$ cat config.mk
export PLATFORM = asap7
export DESIGN_NAME = uart_tx_arbiter
export DESIGN_NICKNAME = d
export VERILOG_FILES = /design/src/rtl/uart_tx_arbiter.sv
export SDC_FILE = /design/constraint.sdc
export NUM_CORES = 1
export LEC_CHECK = 0
export ABC_AREA = 1
export BUFFER_PORTS_ARGS = -buffer_cell BUFx2_ASAP7_75t_R
export CORE_MARGIN = 1
export CORE_UTILIZATION = 55
export CORNER = BC
export DETAILED_ROUTE_END_ITERATION = 10
export PLACE_DENSITY = 0.8
export SYNTH_ARGS = -nofsm -noshare
export SYNTH_HDL_FRONTEND = slang
export SYNTH_SLANG_ARGS = --single-unit
$ cat constraint.sdc
# times in ps, capacitances in fF
create_clock -name clk -period 257 [get_ports clk]
set_input_delay 25.7 -clock clk [delete_from_list [all_inputs] [get_ports clk]]
set_output_delay 25.7 -clock clk [all_outputs]
set_load 1 [all_outputs]
$ cat src/rtl/uart_tx_arbiter.sv
// Round-robin arbiter/sequencer sharing one UART tx serializer among NUM_REQ byte producers.
// Define UART_ARB_PRIO0_EN to give requester 0 strict priority over a round-robin of the rest.
module uart_tx_arbiter #(
    parameter int unsigned NUM_REQ        = 4,
    parameter int unsigned DATA_BITS      = 8,
    parameter int unsigned TIMEOUT_CYCLES = 65535
) (
    input  logic                           clk,
    input  logic                           arst_n,
    input  logic [NUM_REQ-1:0]             req_valid,
    input  logic [NUM_REQ*DATA_BITS-1:0]   req_data,
    output logic [NUM_REQ-1:0]             req_ready,
    output logic                           tx_start,
    output logic [DATA_BITS-1:0]           tx_din,
    input  logic                           tx_done,
    input  logic                           tx_idle,
    output logic [$clog2(NUM_REQ)-1:0]     grant_id,
    output logic                           busy,
    output logic                           timeout_err,
    input  logic                           err_clr
);

    localparam int unsigned ID_W = $clog2(NUM_REQ);
    localparam int unsigned WD_W = $clog2(TIMEOUT_CYCLES + 1);

    typedef enum logic [1:0] {
        S_IDLE      = 2'd0,
        S_LAUNCH    = 2'd1,
        S_WAIT_DONE = 2'd2
    } state_t;

    state_t                state;
    logic [ID_W-1:0]       ptr;
    logic [WD_W-1:0]       wd_cnt;
    logic [ID_W-1:0]       winner_c;
    logic                  found_c;
    logic                  grant_c;
    logic [DATA_BITS-1:0]  data_c;
    int unsigned           idx;

    // Winner search: first valid index after ptr, wrapping.
    always_comb begin
        winner_c = '0;
        found_c  = 1'b0;
        idx      = 0;
`ifdef UART_ARB_PRIO0_EN
        if (req_valid[0]) begin
            found_c = 1'b1;
        end else begin
            for (int unsigned k = 1; k < NUM_REQ; k++) begin
                idx = 1 + ((32'(ptr) + NUM_REQ - 2 + k) % (NUM_REQ - 1));
                if (!found_c && req_valid[idx]) begin
                    found_c  = 1'b1;
                    winner_c = ID_W'(idx);
                end
            end
        end
`else
        for (int unsigned k = 1; k <= NUM_REQ; k++) begin
            idx = (32'(ptr) + k) % NUM_REQ;
            if (!found_c && req_valid[idx]) begin
                found_c  = 1'b1;
                winner_c = ID_W'(idx);
            end
        end
`endif
    end

    assign data_c    = req_data[32'(winner_c)*DATA_BITS +: DATA_BITS];
    assign grant_c   = arst_n && (state == S_IDLE) && tx_idle && found_c;
    assign req_ready = grant_c ? (NUM_REQ'(1) << winner_c) : '0;

    // Sequencer: accept, launch, then wait for stop-bit completion or watchdog expiry.
    always_ff @(posedge clk or negedge arst_n) begin
        if (!arst_n) begin
            state       <= S_IDLE;
            ptr         <= ID_W'(NUM_REQ - 1);
            wd_cnt      <= '0;
            tx_start    <= 1'b0;
            tx_din      <= '0;
            grant_id    <= '0;
            busy        <= 1'b0;
            timeout_err <= 1'b0;
        end else begin
            tx_start <= 1'b0;
            if (err_clr) begin
                timeout_err <= 1'b0;
            end
            case (state)
                S_IDLE: begin
                    if (grant_c) begin
                        tx_din   <= data_c;
                        grant_id <= winner_c;
                        tx_start <= 1'b1;
                        busy     <= 1'b1;
                        state    <= S_LAUNCH;
                    end
                end
                S_LAUNCH: begin
                    wd_cnt <= '0;
                    state  <= S_WAIT_DONE;
                end
                S_WAIT_DONE: begin
                    if (tx_done || (wd_cnt == WD_W'(TIMEOUT_CYCLES - 1))) begin
                        if (!tx_done) begin
                            timeout_err <= 1'b1;
                        end
`ifdef UART_ARB_PRIO0_EN
                        if (grant_id != '0) begin
                            ptr <= grant_id;
                        end
`else
                        ptr <= grant_id;
`endif
                        busy  <= 1'b0;
                        state <= S_IDLE;
                    end else if (wd_cnt != WD_W'(TIMEOUT_CYCLES)) begin
                        wd_cnt <= wd_cnt + WD_W'(1);
                    end
                end
                default: begin
                    busy  <= 1'b0;
                    state <= S_IDLE;
                end
            endcase
        end
    end

endmodule

==> out/qor.csv, run 1 <==
stage;metric;value;unit
timing;Slew @ Worst Pin;84.3;ps
worst_setup_path;Reg2Reg Setup Slack;3;ps
global_routing;largest net degree at the start of global routing;34;
hold_path;Worst Hold Class;input port to async pin;
power;Worst VDD drop;0.00768;V
route;routed wl M3;409;um
cts;CTS buffer count;5;
power;Pwr per Cell Area;27200;mW/mm^2
synthesis;Mapped Area;39.6;um^2
route;ANT nets after route;0;
cts;clock sinks;33;
power;Pint;0.702;mW
cts;worst skew pair latency;38;ps
cts;clock root cell;BUFx2;
die;die height;10.5;um
power;Combinational Power Share;70.7;%
worst_setup_path;FF-to-FF Start;ptr[0];
power;P_leak;26.5;nW
global_routing;vias in the first global route;3046;
timing;Max-slew headroom;73.6;%
finish;# nets final;494;
cts;Worst-path clk slew;24;ps
timing;Layout Skew;3.48;ps
finish;multi-input logic area;23.6;um^2
route;drt first pass iters;3;
global_routing;M2 Resource Use GR;18.3;%
route;DRC viols;0;
power;switching power;0.671;mW
place;Port-buffer cells;57;
route;Via-to-Cell Ratio;6.09;
synthesis;Gate Count Post-Synth;335;
power;Seq pwr share;18.2;%
die;# rows;31;
die;Ports;58;
worst_setup_path;Reg-to-Reg End;tx_din[6];
run_status;status;complete, but fails checks;
worst_setup_path;Worst Path Required;231;ps
synthesis;sequential area share after synthesis;31.6;%
route;final WL;782;um
place;worst slack, placed;1.55;ps
worst_setup_path;Worst Path Max Fanout;7;
route;M2 wire length;273;um
worst_setup_path;CP Launch Type;flip-flop;
finish;layout cell share with drive strength beyond 1;27.3;%
die;DIE WIDTH;10.5;um
global_routing;total track usage;9.00;%
synthesis;syn avg cell area;0.118;um^2
route;Initial DRC Count;50;
die;die area;110;um^2
flow_run;Max Cap Viol;0;
timing;Final setup viols;4;
cts;CTS tree;done;
global_routing;Overflow after GRT;0;
timing;PnR worst setup slack;-17.6;ps
worst_setup_path;R2R cell count;14;
cts;Max H-tree Level;2;
finish;Reg area;12.5;um^2
global_routing;grt peak-use layer;M3;
power;clock share of power;11.1;%
worst_setup_path;CP arrival;249;ps
cts;clk buf depth;2;
synthesis;Synth cell types;26;
die;core area;70.5;um^2
finish;Fillers;399;
timing;max-slew violations;0;
timing;RSZ-0062 raised after global routing;true;
global_routing;M4 usage;3.12;%
power;switch share;48.9;%
power;Power Total;1.37;mW
worst_setup_path;CP Capture Type;output port;
synthesis;synthesis-stage register bit count;33;
run_status;failing checks;negative setup slack;
route;M4 wire len;71;um
finish;area growth from synthesis to layout;27.4;%
worst_setup_path;Worst Setup Path Type;flip-flop to output port;
global_routing;M3 Track Usage GR;19.7;%
finish;n_diodes;0;
place;GP Congestion;0.570;
timing;Tmin final;275;ps
route;Vias;3144;
die;Initial Util;56.2;%
synthesis;Ys Warns;1;
route;Routed wire per std cell;1.52;um
timing;final cycle utilization of the critical path;107;%
timing;endpoints failing hold;0;
timing;f_max;3640;MHz
global_routing;first-pass GRT wire length;1.31;mm
place;DPL Wire Length;622;um
==> worst max-delay path: stages (launching register included) <==
cell         delay (ps)
DFFASRHQNx1          45
BUFx6f               19
INVx3                12
NOR2x2               12
NOR2x1               14
NOR2x1               14
NOR2x1               14
NAND2x1              10
NAND2x1              16
NAND2x2              11
NOR2x1               10
AND3x1               18
BUFx3                13
==> cell families (layout without fill, tap and decap cells) <==
family,after synthesis,count (layout),share of synthesized area [%]
other cells,1,33,0.110
buf+inv,72,159,9.86
simple gates,135,135,31.8
compound gates,87,87,23.8
xor+xnor,7,7,2.83
flops,33,33,31.6
==> how the worst max path moves through the flow <==
stage                 from           end
finish              ptr[0]  req_ready[1]
floorplan           ptr[0]  req_ready[1]
CTS                 ptr[0]  req_ready[0]
global placement    ptr[0]  req_ready[1]
detailed placement  ptr[0]  req_ready[1]
global route        ptr[0]  req_ready[1]
==> state kept, by name (all words and copies together), names as in the netlist <==
register,cells
wd_cnt,16
tx_din,8
grant_id,2
ptr,2
state,2
busy,1
timeout_err,1
tx_start,1
==> per-layer routing <==
metal  share of wire [%]  vias to the layer above
M7                     0                        -
M6                     0                        0
M5                   3.5                        0
M4                   9.1                       35
M3                    52                      153
M2                    35                     1692
M1                     -                     1264
==> synthesized netlist by cell type (all sizes together) <==
cell type   n  area [um^2]
BUF         8         1.08
AOI21      26         3.03
INV        64         2.83
AND3        8        0.700
NAND3       5        0.802
TIEHI       1       0.0437
XOR2        7         1.12
OR5         2        0.233
OAI21      31         3.62
AND4        3        0.306
NAND2      60         5.42
AND2        6        0.525
OR4         7        0.714
OAI22       1        0.146
NOR2       44         3.91
OA21        2        0.204
DFFASRHQN  33         12.5
AO22        1        0.131
AO21       25         2.19
AO32        1        0.117
==> power groups by stage <==
stage | sequential [mW] | clock, mW | combinational (mW)
2_1_floorplan | 0.252 | 0 | 0.702
5_1_grt | 0.252 | 0.160 | 1.01
6_report | 0.249 | 0.153 | 0.971
3_3_place_gp | 0.259 | 0 | 0.835
3_5_place_dp | 0.260 | 0 | 0.842
4_1_cts | 0.249 | 0.155 | 0.908
==> through the flow <==
stage          cell area, um^2  std cells  util, %  hold slack [ps]  TNS (ps)
2_1_floorplan             41.0        367        -          -0.0917         0
3_3_place_gp              47.4        493     67.2             38.1         0
3_5_place_dp              47.4        493     67.2             39.5         0
4_1_cts                   49.6        510     70.4             7.48     -66.8
5_1_grt                   50.5        516     71.6             6.18      -124
6_report                  50.5        516     71.6             3.08     -62.9
==> area by class of cell <==
class / instances / area share (%)
Inverter: 64 / 5.66
Sequential cell: 33 / 24.8
Multi-Input combinational cell: 229 / 46.7
Tap cell: 62 / 3.58
Clock buffer: 8 / 1.88
Tie cell: 33 / 2.86
Timing Repair Buffer: 87 / 14.5
==> placed cells by master (no fill, tap or decap), drive strengths merged <==
master,n
AND2,6
AND3,8
AND4,3
AO21,25
AO22,1
AO32,1
AOI21,26
BUF,95
DFFASRHQN,33
INV,64
NAND2,60
NAND3,5
NOR2,44
OA21,2
OAI21,31
OAI22,1
OR4,7
OR5,2
TIEHI,33
XOR2,7
==> repair_timing <==
| item | CTS | global route |
|---|---|---|
| gates cloned | 1 | 0 |
| endpoints found under the setup margin | 4 | 4 |
| pin swaps | 13 | 4 |
| hold buffers | 1 | 0 |
| hold endpoints to repair | 1 | 0 |
| resized for setup | 10 | 7 |
| setup buffers | 7 | 6 |
Power figures use the tool's default switching activity.
==> inputs of run 2 (changes only) <==
--- a/config.mk
+++ b/config.mk
@@ -8,10 +8,9 @@
 export ABC_AREA = 1
 export BUFFER_PORTS_ARGS = -buffer_cell BUFx2_ASAP7_75t_R
 export CORE_MARGIN = 1
-export CORE_UTILIZATION = 55
+export CORE_UTILIZATION = 25
 export CORNER = BC
 export DETAILED_ROUTE_END_ITERATION = 10
-export PLACE_DENSITY = 0.8
 export SYNTH_ARGS = -nofsm -noshare
 export SYNTH_HDL_FRONTEND = slang
 export SYNTH_SLANG_ARGS = --single-unit
==> run 2 against run 1 <==
Effect of this change:
- fmax decreased by 0.26%
- the flow still finishes with violations (negative setup slack)
- sequential power about the same
- clock power increased by 14%
- largest power group unchanged
- design area increased by 3.6%
- worst setup slack got worse by 0.73 ps
- power increased by 3.6%
- global-route usage decreased by 3.9 points
==> out/qor.csv, run 2 (synthesized netlist as in run 1, its figures left out) <==
stage;metric;value;unit;change
place;worst slack, placed;3.80;ps;+2.25 ps
timing;endpoints failing hold;0;;unchanged
die;Ports;58;;unchanged
finish;Top Registers;wd_cnt (16), tx_din (8);;
power;Pint;0.741;mW;+5.6%
die;DIE WIDTH;14.6;um;+39%
die;Initial Util;25.5;%;-31 points
global_routing;Overflow after GRT;0;;unchanged
worst_setup_path;Reg2Reg Setup Slack;7;ps;+4 ps
finish;# nets final;500;;+1.2%
global_routing;largest net degree at the start of global routing;34;;unchanged
power;Pwr per Cell Area;27200;mW/mm^2;about the same
place;placed instance area;48.6;um^2;+2.5%
route;Via-to-Cell Ratio;5.70;;-6.5%
worst_setup_path;CP arrival;250;ps;about the same
finish;layout cell share with drive strength beyond 1;29.1;%;+1.8 points
global_routing;first-pass GRT wire length;1.40;mm;+6.9%
finish;commonest cells after routing, fill and taps aside;INVx1, BUFx2, NAND2x1;;
run_status;failing checks;negative setup slack;;
worst_setup_path;Worst Path Required;231;ps;about the same
finish;max FFs per register;16;;unchanged
power;switching power;0.681;mW;+1.5%
route;DRC viols;0;;unchanged
timing;setup TNS;-62.5;ps;+0.363 ps
global_routing;vias in the first global route;3018;;-0.92%
timing;Layout Skew;2.21;ps;-1.28 ps
place;Port-buffer cells;57;;unchanged
worst_setup_path;CP Capture Type;output port;;
timing;max-slew violations;0;;unchanged
place;GP Congestion;0.536;;-6.1%
finish;n_diodes;0;;unchanged
flow_run;Max Cap Viol;0;;unchanged
power;Combinational Power Share;70.2;%;-0.5 points
cts;CTS buffer count;5;;unchanged
cts;clk buf depth;2;;unchanged
timing;RSZ-0062 raised after global routing;true;;
power;Seq pwr share;17.6;%;-0.6 points
cts;Max H-tree Level;2;;unchanged
timing;f_max;3630;MHz;-0.26%
worst_setup_path;Worst Path Max Fanout;6;;-1
die;die height;14.6;um;+39%
power;Worst VDD drop;0.00644;V;-16%
worst_setup_path;CP Launch Type;flip-flop;;
finish;area growth from synthesis to layout;31.9;%;
power;P_leak;27.7;nW;+4.8%
timing;Slew @ Worst Pin;79.0;ps;-5.27 ps
hold_path;Worst Hold Class;input port to async pin;;
cts;CTS tree;done;;
route;drt first pass iters;2;;-1
cts;worst skew pair latency;41;ps;+3 ps
place;DPL Wire Length;677;um;+9.0%
die;# rows;46;;+48%
die;die area;213;um^2;+94%
finish;Finished Cell Area;52.3;um^2;+3.6%
cts;Worst-path clk slew;16;ps;-8 ps
power;switch share;47.9;%;-0.98 points
worst_setup_path;R2R cell count;14;;unchanged
timing;Final setup viols;4;;unchanged
timing;Tmin final;275;ps;+0.727 ps
cts;clock sinks;33;;unchanged
timing;PnR worst setup slack;-18.3;ps;-0.727 ps
route;Routed wire per std cell;1.53;um;+1.2%
cts;clock root cell;BUFx4;;
worst_setup_path;Reg-to-Reg End;tx_din[2];;
route;final WL;847;um;+8.3%
worst_setup_path;Worst Setup Path Type;flip-flop to output port;;
finish;register bank with the most flops;wd_cnt;;
finish;most common cell after layout, fill and taps aside;INVx1;;
timing;Max-slew headroom;75.3;%;+1.6 points
worst_setup_path;FF-to-FF Start;ptr[0];;
route;ANT nets after route;0;;unchanged
route;Initial DRC Count;22;;-56%
route;Vias;3144;;unchanged
timing;final cycle utilization of the critical path;107;%;+0.28 points
die;core area;156;um^2;+120%
run_status;status;complete, but fails checks;;
power;clock share of power;12.2;%;+1.1 points
global_routing;total track usage;5.05;%;-3.9 points
## run 2: worst max path at each step
| stage | start | endpoint | slack, ps | cells after the start |
|---|---|---|---|---|
| floorplan | ptr[0] | req_ready[1] | 8 | 11 |
| global placement | ptr[0] | req_ready[1] | 6 | 11 |
| detailed placement | ptr[0] | req_ready[1] | 4 | 11 |
| CTS | ptr[0] | req_ready[1] | -21 | 12 |
| global route | ptr[0] | req_ready[1] | -27 | 12 |
| finish | ptr[0] | req_ready[1] | -18 | 12 |
## run 2: area by class of cell
class / count / area, um^2
multi-input cells: 229 / 23.8
flip-flops and latches: 33 / 12.5
well taps: 92 / 2.68
tie cells: 33 / 1.44
fillers: 765 / 103
repair buffers: 93 / 7.96
inverters: 64 / 2.89
clock buffers: 8 / 1.05
## run 2: metal layers
metal  GRT usage, %  up-vias  wire length, um
M6                0        0                0
M3             9.62      148              397
M7                0        -                0
M5             1.19        0               17
M2             11.4     1701              339
M1                -     1276                -
M4             2.52       19               93
## run 2: critical path, stage by stage (launching register included)
cell and delay, ps:
DFFASRHQNx1 43, BUFx6f 20, INVx4 10, NOR2x2 12, NOR2x2 11, NOR2x1 13, NOR2x1 13, NAND2x1 11
NAND2x1 17, NAND2x2 11, NOR2x1 11, AND3x1 19, BUFx3 13
## run 2: timing repair
action / 4_1_cts / 5_1_grt
resized for setup: 19 / 8
endpoints found under the setup margin: 4 / 11
hold buffers: 1 / 0
gates cloned: 1 / 0
setup buffers: 12 / 3
pin swaps: 20 / 11
hold endpoints to repair: 1 / 0
## run 2: stage by stage
stage / std cells / hold slack, ps / utilization [%] / power [mW]
CTS: 549 / 6.89 / 33.2 / 1.39
floorplan: 367 / -0.0917 / - / 0.954
global route: 552 / 6.51 / 33.6 / 1.48
detailed placement: 527 / 40.1 / 31.2 / 1.12
global placement: 527 / 39.2 / 31.2 / 1.11
finish: 552 / 6.63 / 33.6 / 1.42
## run 2: power groups by stage
| stage | logic, mW | registers [mW] | clock network, mW |
|---|---|---|---|
| after CTS | 0.967 | 0.251 | 0.176 |
| after floorplan | 0.702 | 0.252 | 0 |
| final | 0.999 | 0.251 | 0.174 |
| after detailed placement | 0.855 | 0.260 | 0 |
| after global routing | 1.05 | 0.254 | 0.182 |
| after global placement | 0.851 | 0.258 | 0 |
==> inputs of run 3 (changes only) <==
--- a/config.mk
+++ b/config.mk
@@ -11,6 +11,7 @@
 export CORE_UTILIZATION = 25
 export CORNER = BC
 export DETAILED_ROUTE_END_ITERATION = 10
+export SETUP_SLACK_MARGIN = 50.0
 export SYNTH_ARGS = -nofsm -noshare
 export SYNTH_HDL_FRONTEND = slang
 export SYNTH_SLANG_ARGS = --single-unit
==> run 3 against run 2 <==
Effect of this change:
- the run still ends with negative setup slack unresolved
- first-iteration DRC count increased by 95%
- final cell count up 5.6%
- fmax shrank 0.75%
- global-route usage increased by 0.49 points
- flip-flop and latch count unchanged
- clock skew up 0.092 ps
- core utilization rose by 2.8 points
- critical path depth decreased by 2
- highest routed layer unchanged
- worst hold slack gained 0.86 ps
==> out/qor.csv, run 3 (synthesized netlist as in run 1, its figures left out) <==
stage;metric;value;unit;change
route;final WL;910;um;+7.4%
die;die area;213;um^2;unchanged
worst_setup_path;CP Cell Sequence;BUFx6f > XOR2x2 > OAI21x1 > NAND3x1 > NOR2x2 > INVx2 > NAND2x2 > NOR2x1 > AND3x1 > BUFx3;;
worst_setup_path;Worst Setup Path Type;flip-flop to output port;;
timing;Layout Skew;2.30;ps;+0.0916 ps
worst_setup_path;CP max-delay cell;DFFASRHQNx1;;
finish;n_diodes;0;;unchanged
timing;final cycle utilization of the critical path;108;%;+0.81 points
cts;Worst-path clk slew;15;ps;about the same
place;DPL Wire Length;685;um;+1.2%
die;core area;156;um^2;unchanged
power;Worst VDD drop;0.00734;V;+14%
die;Ports;58;;unchanged
global_routing;Overflow after GRT;0;;unchanged
die;DIE WIDTH;14.6;um;unchanged
timing;RSZ-0062 raised after global routing;true;;
run_status;failing checks;negative setup slack;;
finish;fin util;36.4;%;+2.8 points
route;drt first pass iters;4;;+2
cts;worst skew pair latency;41;ps;about the same
timing;PnR worst setup slack;-20.4;ps;-2.08 ps
finish;area growth from synthesis to layout;42.8;%;
die;die height;14.6;um;unchanged
global_routing;largest net degree at the start of global routing;34;;unchanged
finish;max FFs per register;16;;unchanged
timing;f_max;3610;MHz;-0.75%
global_routing;first-pass GRT wire length;1.53;mm;+9.7%
worst_setup_path;CP Launch Type;flip-flop;;
route;ANT nets after route;0;;unchanged
finish;# nets final;532;;+6.4%
finish;commonest cells after routing, fill and taps aside;INVx1, BUFx2, BUFx3;;
die;Initial Util;25.5;%;unchanged
timing;hold_ws;7.49;ps;+0.858 ps
hold_path;Worst Hold Class;input port to async pin;;
worst_setup_path;CP Capture Type;output port;;
finish;final cell count without fillers;583;;+5.6%
route;Initial DRC Count;43;;+95%
timing;max-slew violations;0;;unchanged
finish;Finished Cell Area;56.6;um^2;+8.2%
power;Power Total;1.57;mW;+10%
place;Port-buffer cells;57;;unchanged
cts;CTS buffer count;5;;unchanged
global_routing;vias in the first global route;3315;;+9.8%
finish;most common cell after layout, fill and taps aside;INVx1;;
timing;Tmin final;277;ps;+2.08 ps
worst_setup_path;Worst Path Required;231;ps;about the same
finish;Top Registers;wd_cnt (16), tx_din (8);;
place;placed instance area;48.9;um^2;+0.78%
worst_setup_path;Worst Path Max Fanout;6;;unchanged
power;Pwr per Cell Area;27700;mW/mm^2;+1.8%
route;Routed wire per std cell;1.56;um;+1.7%
global_routing;total track usage;5.54;%;+0.49 points
timing;Final setup viols;12;;+8
route;DRC viols;0;;unchanged
place;GP Congestion;0.541;;+0.90%
power;P_leak;33.4;nW;+21%
finish;layout cell share with drive strength beyond 1;37.9;%;+8.8 points
worst_setup_path;worst stage delay on the critical path;52;ps;+9 ps
run_status;status;complete, but fails checks;;
cts;clock sinks;33;;unchanged
route;routed wl M3;483;um;+22%
flow_run;Max Cap Viol;0;;unchanged
place;worst slack, placed;6.14;ps;+2.35 ps
timing;endpoints failing hold;0;;unchanged
cts;clk buf depth;2;;unchanged
finish;Fillers;778;;+1.7%
cts;CTS tree;done;;
die;# rows;46;;unchanged
route;M4 wire len;44;um;-53%
route;M2 wire length;350;um;+3.2%
worst_setup_path;R2R cell count;15;;+1
cts;Max H-tree Level;2;;unchanged
timing;Max-slew headroom;74.5;%;-0.79 points
route;Via-to-Cell Ratio;5.65;;-0.74%
cts;clock root cell;BUFx4;;
worst_setup_path;CP arrival;252;ps;+2 ps
place;placed insts;524;;-0.57%
timing;Slew @ Worst Pin;81.6;ps;+2.53 ps
route;Vias;3296;;+4.8%
finish;register bank with the most flops;wd_cnt;;
timing;setup TNS;-125;ps;-62.2 ps
-- run 3: cell types whose count changed in the layout (fill, tap and decap cells not counted), moves of 2 or more --
| cell | previous run | this run |
|---|---|---|
| AND2x4 | 0 | 2 |
| AND2x2 | 6 | 4 |
| INVx1 | 60 | 57 |
| BUFx12 | 2 | 0 |
| NAND2x1 | 49 | 34 |
| INVx2 | 3 | 5 |
| BUFx6f | 4 | 16 |
| NAND2x2 | 11 | 26 |
| BUFx3 | 32 | 53 |
-- run 3: worst max-delay path, delay by kind of cell, from the launching register on --
kind / cells / cell delay [ps]
simple gates: 5 / 68
flops: 1 / 52
buf+inv: 3 / 45
xor+xnor: 1 / 30
compound gates: 1 / 13
-- run 3: power by group --
| part | leakage [nW] | switching (mW) | internal [mW] |
|---|---|---|---|
| registers | 3.56 | 0.0363 | 0.215 |
| logic | 29.3 | 0.631 | 0.552 |
| clock network | 0.576 | 0.0639 | 0.0689 |
| total | 33.4 | 0.731 | 0.837 |
-- run 3: timing repair --
item                                   4_1_cts  5_1_grt
setup endpoints to repair                   30       31
resized for setup                           50       13
setup buffers                               34       13
pin swaps                                   45       30
endpoints found under the hold margin        1        0
hold buffers                                 1        0
cloned                                       4        0
-- run 3: final timing paths --
check	from	endpoint	slack [ps]
min	arst_n	state[1]	7
min in group clk	req_data[8]	tx_din[0]	9
max	ptr[0]	req_ready[1]	-20
max reg2reg	ptr[0]	tx_din[1]	-7
max in group asynchronous	arst_n	ptr[1]	210
min reg2reg	busy	busy	41
-- run 3: per-layer routing --
layer  global-route usage, %  up-vias  part of all wire [%]
M1                         -     1339                     -
M2                      11.6     1787                    38
M3                      12.1      132                    53
M4                      1.25       38                   4.8
M5                      1.71        0                   3.4
M6                         0        0                     0
M7                         0        -                     0
-- run 3: area by class of cell --
class / instances / area, um^2 / share of cell area [%]
timing repair buffer: 125 / 11.4 / 20.2
tie: 33 / 1.44 / 2.55
clock buffer: 7 / 0.758 / 1.34
multi-input combinational: 229 / 24.8 / 43.8
inverter: 64 / 2.97 / 5.26
sequential: 33 / 12.5 / 22.1
tap: 92 / 2.68 / 4.74
